`src/rtl/str_memory_unit.sv`:
```
// Memory-stage store controller: latches STR/STRB and runs a req/ack
// write handshake, stalling upstream until the write is accepted.
module str_memory_unit #(
  parameter int unsigned TIMEOUT_CYCLES = 16
) (
  input  logic        clk,
  input  logic        rst,
  input  logic [31:0] instr_in,
  input  logic [6:0]  opcode_in,
  input  logic        branch_ref,
  input  logic        branch_in,
  input  logic        sel_stall,
  input  logic [31:0] store_addr,
  input  logic [31:0] store_data,
  input  logic        mem_ack,
  output logic [31:0] instr_output,
  output logic        branch_value,
  output logic        mem_req,
  output logic        mem_we,
  output logic [31:0] mem_addr,
  output logic [31:0] mem_wdata,
  output logic [3:0]  mem_be,
  output logic        stall_req,
  output logic        mem_err
);

  typedef enum logic [1:0] {
    IDLE,
    REQ,
    ERR
  } state_t;

  localparam logic [7:0] TO_LAST = 8'(TIMEOUT_CYCLES - 1);

  state_t      state_q;
  state_t      state_d;
  logic [7:0]  cnt_q;
  logic [31:0] addr_q;
  logic [31:0] data_q;
  logic        byte_q;
  logic        valid_q;

  logic capture;
  logic in_valid;
  logic in_str;
  logic in_byte;
  logic in_misal;
  logic req_on;

  assign capture  = (state_q == IDLE) && !sel_stall;
  assign in_valid = (branch_in == branch_ref);
  assign in_str   = (opcode_in[6:4] == 3'b111) ||
                    (opcode_in[6:3] == 4'b1001);
  assign in_byte  = in_str && opcode_in[0];
  assign in_misal = !in_byte && (store_addr[1:0] != 2'b00);

  always_comb begin
    state_d   = state_q;
    req_on    = 1'b0;
    stall_req = 1'b0;
    mem_err   = 1'b0;
    unique case (state_q)
      IDLE: begin
        if (capture && in_valid && in_str)
          state_d = in_misal ? ERR : REQ;
      end
      REQ: begin
        req_on    = 1'b1;
        stall_req = 1'b1;
        // ack beats a coincident timeout
        if (mem_ack)
          state_d = IDLE;
        else if (cnt_q == TO_LAST)
          state_d = ERR;
      end
      ERR: begin
        mem_err = 1'b1;
        state_d = IDLE;
      end
      default: state_d = IDLE;
    endcase
  end

  always_ff @(posedge clk or posedge rst) begin
    if (rst) begin
      state_q <= IDLE;
      cnt_q   <= 8'd0;
    end else begin
      state_q <= state_d;
      if (state_q != REQ)
        cnt_q <= 8'd0;
      else if (!mem_ack)
        cnt_q <= cnt_q + 8'd1;
    end
  end

  always_ff @(posedge clk or posedge rst) begin
    if (rst) begin
      instr_output <= 32'h0;
      branch_value <= 1'b0;
      valid_q      <= 1'b0;
      addr_q       <= 32'h0;
      data_q       <= 32'h0;
      byte_q       <= 1'b0;
    end else if (capture) begin
      instr_output <= instr_in;
      branch_value <= branch_in;
      valid_q      <= in_valid;
      addr_q       <= store_addr;
      data_q       <= store_data;
      byte_q       <= in_byte;
    end
  end

  assign mem_req = req_on && valid_q;
  assign mem_we  = mem_req;

  always_comb begin
    mem_addr  = 32'h0;
    mem_wdata = 32'h0;
    mem_be    = 4'h0;
    if (mem_req) begin
      mem_addr = {addr_q[31:2], 2'b00};
      if (byte_q) begin
        mem_be    = 4'b0001 << addr_q[1:0];
        mem_wdata = {4{data_q[7:0]}};
      end else begin
        mem_be    = 4'hF;
        mem_wdata = data_q;
      end
    end
  end

endmodule

```
`config.mk`:
```
export PLATFORM = ihp-sg13g2
export DESIGN_NAME = str_memory_unit
export DESIGN_NICKNAME = d
export VERILOG_FILES = /design/src/rtl/str_memory_unit.sv
export SDC_FILE = /design/constraint.sdc
export NUM_CORES = 1
export LEC_CHECK = 0
export ABC_AREA = 1
export CAP_MARGIN = 15
export CORE_ASPECT_RATIO = 1.2
export CORE_MARGIN = 35
export CORE_UTILIZATION = 50
export CTS_CLUSTER_DIAMETER = 120
export DETAILED_ROUTE_END_ITERATION = 12
export DONT_BUFFER_PORTS = 1
export GPL_TIMING_DRIVEN = 0
export HOLD_SLACK_MARGIN = 0.06
export PLACE_DENSITY = 0.73
export SYNTH_ARGS = -nofsm -noshare
export SYNTH_HDL_FRONTEND = slang
export SYNTH_SLANG_ARGS = --single-unit
```
`constraint.sdc`:
```
create_clock -name clk -period 6.8 [get_ports clk]
set_clock_uncertainty 0.15 [all_clocks]
set_input_delay 1.36 -clock clk [delete_from_list [all_inputs] [get_ports clk]]
set_output_delay 1.36 -clock clk [all_outputs]
set_load 0.005 [all_outputs]
```
## Word level (Yosys, flattened, before mapping)

Index checks and enable logic that the tools add are counted.

- Bits in registers: 109
- Input port bits: 109
- Output and inout port bits: 105
- Word-level logic and storage cells: 46

- $add $sub $neg: 1
- Equality and inequality tests: 10
- Shift-type cells: 1
- Multiplexer cells: 14
- Reduce and logical (&&, ||, !) cells: 12

Operator list:

| kind | count |
|---|---|
| 32-bit two-way mux | 3 |
| 8-bit two-way mux | 2 |
| 8-bit by 1-bit adder with 8-bit output, second input constant | 1 |
| 8-bit by 4-bit == test with 1-bit output, second input constant | 1 |
| 2-bit two-way mux | 4 |
| 4-bit two-way mux | 2 |
| 1-bit logical AND | 6 |
| 2-bit by 1-bit != test with 1-bit output, second input constant | 3 |
| 4-bit == test, second input constant | 1 |
| 2-bit case mux with 2 select lines | 1 |
| 1-bit by 2-bit left shift with 4-bit output, first input constant | 1 |
| 3-bit == test, second input constant | 1 |
| 3-bit != test, second input constant | 1 |
| 2-bit by 1-bit == test with 1-bit output, second input constant | 1 |
| 2-bit == test, second input constant | 1 |
| 1-bit zero test | 2 |
| 2-bit zero test | 1 |
| 1-bit two-way mux | 2 |
| 2-bit AND reduction | 1 |
| 2-bit nonzero test | 1 |
| 1-bit == test | 1 |
| 1-bit logical OR | 1 |

## Logic depth before layout (Yosys ltp)

- Depth in word-level cells: 8
- Mapped depth: 9
- Mapped depth without buffers: 9

## Worst setup path before layout

Ideal clock, no wire load.

- Kind: flip-flop to output port
- From: reg state_q[0]
- To: out mem_addr[10]
- Data arrival time: 0.768 ns
- Data required time: 5.290 ns
- Setup slack: 4.522 ns
- Stages on the path, launching flop included: 9
- Path buffers: 3
- Path through: dfrbpq_1 > nor2b_2 > buf_8 > inv_4 > nor2_2 > inv_2 > buf_8 > buf_16 > nor2_2

- Longest elaborated chain between the ends: 4

RTL lines:

| element | RTL line | source |
|---|---|---|
| from (decl) | 35 | `state_t state_q;` |
| from (signal assigned) | 89 | `state_q <= state_d;` |
| 2-bit by 1-bit == test with 1-bit output | - |  |
| 1-bit two-way mux | - |  |
| named net stall_req | 23 | `output logic stall_req,` |
| 1-bit logical AND | 115 | `assign mem_req = req_on && valid_q;` |
| named net mem_req | 18 | `output logic mem_req,` |
| 32-bit two-way mux | 122 | `if (mem_req) begin` |
| to (decl) | 20 | `output logic [31:0] mem_addr,` |

The timed path passes the listed nets, and every way through them passes these cells.

## Worst setup path after layout

- From: reg state_q[0]
- To: out mem_wdata[30]

- Longest elaborated chain between the ends: 4

RTL lines:

| element | RTL line | source |
|---|---|---|
| 2-bit by 1-bit == test with 1-bit output | - |  |
| 1-bit two-way mux | - |  |
| named net stall_req | 23 |  |
| 1-bit logical AND | 115 |  |
| named net mem_req | 18 |  |
| 32-bit two-way mux | 122 |  |
| to (decl) | 21 | `output logic [31:0] mem_wdata,` |

The timed path passes the listed nets, and every way through them passes these cells.

==> flow_results.xml <==
<?xml version="1.0" encoding="UTF-8"?>
<metrics>
  <group name="clocking">
    <metric name="cts.clk_slew.worst_paths" unit="ps">30</metric>
    <metric name="insertion_delay" unit="ps">290</metric>
    <metric name="cts_hold_repair.buffers" unit="">0</metric>
    <metric name="postCtsResizedCells" unit="">0</metric>
    <metric name="tritoncts_clock_tree" unit="">built</metric>
    <metric name="clock_path_buffers" unit="">2</metric>
    <metric name="post-cts-setup-buffers" unit="">0</metric>
    <metric name="clock_tree.root_cell" unit="">buf_8</metric>
    <metric name="cts.sinks" unit="">109</metric>
    <metric name="htree_num_levels" unit="">4</metric>
    <metric name="cts_buffers" unit="">17</metric>
  </group>
  <group name="floorplan">
    <metric name="initial_utilization" unit="%">51.5</metric>
    <metric name="row_count" unit="">39</metric>
    <metric name="num_io_pins" unit="">214</metric>
    <metric name="num_tap_cells" unit="">0</metric>
    <metric name="floorplan.die_area" unit="um^2">43500</metric>
    <metric name="die_x" unit="um">196</metric>
    <metric name="die_height" unit="um">222</metric>
    <metric name="floorplan.core_area" unit="um^2">18600</metric>
  </group>
  <group name="yosys">
    <metric name="ys_types" unit="">28</metric>
    <metric name="xor_xnor_fraction_of_synth_area" unit="%">0.151</metric>
    <metric name="synth-seq-cells" unit="">109</metric>
    <metric name="synthesized_cell_area" unit="um^2">9590</metric>
    <metric name="synth_comb_area_leader" unit="">simple AND/OR/NAND/NOR gates</metric>
    <metric name="synth_seq_area_share" unit="%">55.7</metric>
    <metric name="synth_flop_cell" unit="">dfrbpq_1</metric>
    <metric name="postSynthCellCount" unit="">489</metric>
    <metric name="synthesis.yosys.warnings" unit="">1</metric>
    <metric name="yosysMostFrequentCell" unit="">dfrbpq_1</metric>
    <metric name="syn_area_per_cell" unit="um^2">19.6</metric>
    <metric name="yosys_top_cell_area_share" unit="%">55.7</metric>
    <metric name="synth_top_cells_by_area" unit="">dfrbpq_1 (56%), mux2_1 (12%), nor2_2 (4.9%)</metric>
    <metric name="muxShareOfSynthArea" unit="%">12.3</metric>
    <metric name="synth_compound_gate_area_share" unit="%">7.34</metric>
    <metric name="synthSimpleGateAreaFrac" unit="%">13.6</metric>
    <metric name="synth.largest_area_cell" unit="">dfrbpq_1</metric>
    <metric name="most_numerous_cell_types_in_the_synthesized_netlist" unit="">dfrbpq_1 (109), mux2_1 (65), nand2_1 (56)</metric>
  </group>
  <group name="power_and_ir_drop">
    <metric name="p_leak" unit="nW">579</metric>
    <metric name="power.combinational.fraction" unit="%">24.8</metric>
    <metric name="seq_power_share" unit="%">54.3</metric>
    <metric name="power_report.internal_total" unit="mW">1.94</metric>
    <metric name="power_per_cell_area" unit="nW/um^2">237</metric>
    <metric name="peak_supply_drop" unit="mV">5.29</metric>
    <metric name="clkPwrFrac" unit="%">20.9</metric>
    <metric name="switching_power" unit="mW">0.593</metric>
    <metric name="sw_frac_of_total" unit="%">23.4</metric>
  </group>
  <group name="global_route">
    <metric name="antenna_found_initial" unit="">0</metric>
    <metric name="grt_start_max_net_pins" unit="">17</metric>
    <metric name="vias_in_the_first_global_route" unit="">3740</metric>
    <metric name="grt_first_pass_wirelength" unit="um">32800</metric>
    <metric name="globalRoute.totalOverflow" unit="">0</metric>
    <metric name="groute.usage.overall" unit="%">7.09</metric>
  </group>
  <group name="timing">
    <metric name="fanout_violations" unit="">1</metric>
    <metric name="timing.fmax" unit="MHz">299</metric>
    <metric name="final.setup.worst_slack" unit="ps">3450</metric>
    <metric name="portion_of_the_clock_cycle_consumed_by_the_worst_path_in_the_final_layout" unit="%">49.2</metric>
    <metric name="final-max-slew-violation-count" unit="">0</metric>
    <metric name="final_hold_viol_count" unit="">0</metric>
    <metric name="worst_slew_pin_slew" unit="ps">426</metric>
    <metric name="tns" unit="ps">0</metric>
    <metric name="holdWs" unit="ps">162</metric>
    <metric name="rel_slew_slack" unit="%">83.0</metric>
    <metric name="setup-violations-final" unit="">0</metric>
    <metric name="timing.final.crit_period" unit="ps">3350</metric>
    <metric name="rsz0062_at_grt" unit="">false</metric>
  </group>
  <group name="layout">
    <metric name="fin_util" unit="%">57.4</metric>
    <metric name="ratio_of_cells_with_drive_above_1_in_the_final_layout" unit="%">17.3</metric>
    <metric name="final_nets" unit="">662</metric>
    <metric name="antenna_cells" unit="">0</metric>
    <metric name="syn_to_final_growth" unit="%">11.4</metric>
  </group>
  <group name="status">
    <metric name="result_of_the_run" unit="">complete, but fails checks</metric>
    <metric name="violated_checks" unit="">fanout limit</metric>
  </group>
  <group name="place">
    <metric name="gp_congestion" unit="">0.583</metric>
    <metric name="number_of_input_and_output_port_buffers_inserted" unit="">0</metric>
    <metric name="place_worst_setup_slack" unit="ps">3740</metric>
    <metric name="dp_hpwl" unit="um">20500</metric>
  </group>
  <group name="routing">
    <metric name="first_pass_iters" unit="">4</metric>
    <metric name="metal3_wirelength" unit="um">10400</metric>
    <metric name="finalWirelength" unit="um">23700</metric>
    <metric name="detailed_routed_wire_length_on_metal4" unit="um">271</metric>
    <metric name="initial_drt_markers" unit="">212</metric>
    <metric name="routed_wire_length_per_instance" unit="um">42.8</metric>
    <metric name="post_drt_via_cell_ratio" unit="">6.37</metric>
    <metric name="number_of_vias_after_detailed_routing" unit="">3528</metric>
    <metric name="metal2Wirelength" unit="um">13100</metric>
    <metric name="route.antenna.remaining_nets" unit="">0</metric>
    <metric name="drt_drc_violations_left" unit="">0</metric>
  </group>
  <group name="worst_setup_path">
    <metric name="worst-endpoint-required" unit="ps">5290</metric>
    <metric name="cp_data_arrival_time" unit="ps">1840</metric>
    <metric name="worst_setup_path_start_kind" unit="">flop</metric>
    <metric name="worst_setup_path_end_kind" unit="">output port</metric>
    <metric name="critical_path_fanouts_max" unit="">9</metric>
    <metric name="setup.worst_path.class" unit="">reg -&gt; out</metric>
  </group>
  <group name="worst_hold_path">
    <metric name="min-delay-path-class" unit="">reg -&gt; reg</metric>
  </group>
  <group name="run">
    <metric name="cap_viol_max_count" unit="">0</metric>
  </group>
</metrics>
## cell type report
| cell class | instances | area [um^2] |
|---|---|---|
| inverter | 58 | 328 |
| tie | 2 | 14.5 |
| buffer | 29 | 709 |
| sequential | 109 | 5340 |
| multi-input combinational | 292 | 3200 |
| clock inverter | 3 | 16.3 |
| timing repair buffer | 44 | 319 |
| clock buffer | 17 | 749 |
| fill | 954 | 7930 |
## power groups by stage
| stage | clock (mW) | combinational, mW | sequential (mW) |
|---|---|---|---|
| after floorplan | 0 | 0.494 | 1.34 |
| after global placement | 0 | 0.583 | 1.39 |
| after detailed placement | 0 | 0.631 | 1.39 |
| after CTS | 0.539 | 0.635 | 1.38 |
| after global routing | 0.558 | 0.688 | 1.40 |
| final | 0.529 | 0.627 | 1.38 |
## path summary, 6_finish.rpt
kind	start	end	slack, ps	cells after the start
setup / recovery	state_q[0]	mem_wdata[30]	3450	10
hold / removal	data_q[7]	data_q[7]	160	2
setup reg to reg	state_q[0]	data_q[9]	5080	9
hold reg to reg	data_q[7]	data_q[7]	160	2
max in group asynchronous	rst	cnt_q[3]	4780	4
min in group asynchronous	rst	addr_q[4]	1260	2
## logic make-up after synthesis
family	count (synthesis)
AOI/OAI and AO/OA	77
xor gates and xnor gates	1
buffers and inverters	87
DFF	109
muxes	65
other	1
and+or+nand+nor	149
## worst max-delay path, stage by stage, from the launching register on
cell and delay [ps]:
dfrbpq_1 200, nor2b_2 140, buf_8 100, inv_4 30, nor2_2 120, inv_2 80, buf_8 90, buf_1 280
buf_16 160, buf_1 190, nor2_2 140
## flip-flops by register name, summed over array words and instances (netlist names)
| signal | count |
|---|---|
| branch_value | 1 |
| instr_output | 32 |
| valid_q | 1 |
| data_q | 32 |
| addr_q | 32 |
| state_q | 2 |
| cnt_q | 8 |
| byte_q | 1 |
## cell usage in the layout (no fill, tap or decap), types with 2 or more instances in the layout
cell type  instances
a21oi_1           38
buf_1             47
buf_16            22
buf_2              2
buf_4              3
buf_8             16
dfrbpq_1         109
inv_1             56
inv_2              4
mux2_1            65
nand2_1           56
nand2b_1           2
nand3_1            5
nor2_1            25
nor2_2            43
nor2b_1            9
nor2b_2            2
nor3_1             2
o21ai_1           38
tielo              2
## per-stage QoR
step / cell area, um^2 / instances / total power, mW
finish: 10700 / 554 / 2.53
CTS: 10700 / 553 / 2.56
global route: 10700 / 554 / 2.65
floorplan: 9590 / 490 / 1.83
global placement: 9590 / 490 / 1.97
detailed placement: 9910 / 533 / 2.02
## routing by layer
metal   GRT usage (%)  part of all wire [%]  vias to the layer above
Metal4              0                   1.1                        0
Metal2           18.0                    55                     1693
Metal1              -                     -                     1795
Metal5              0                     0                        -
Metal3           11.1                    44                       40
(Power assumes the default switching activity.)
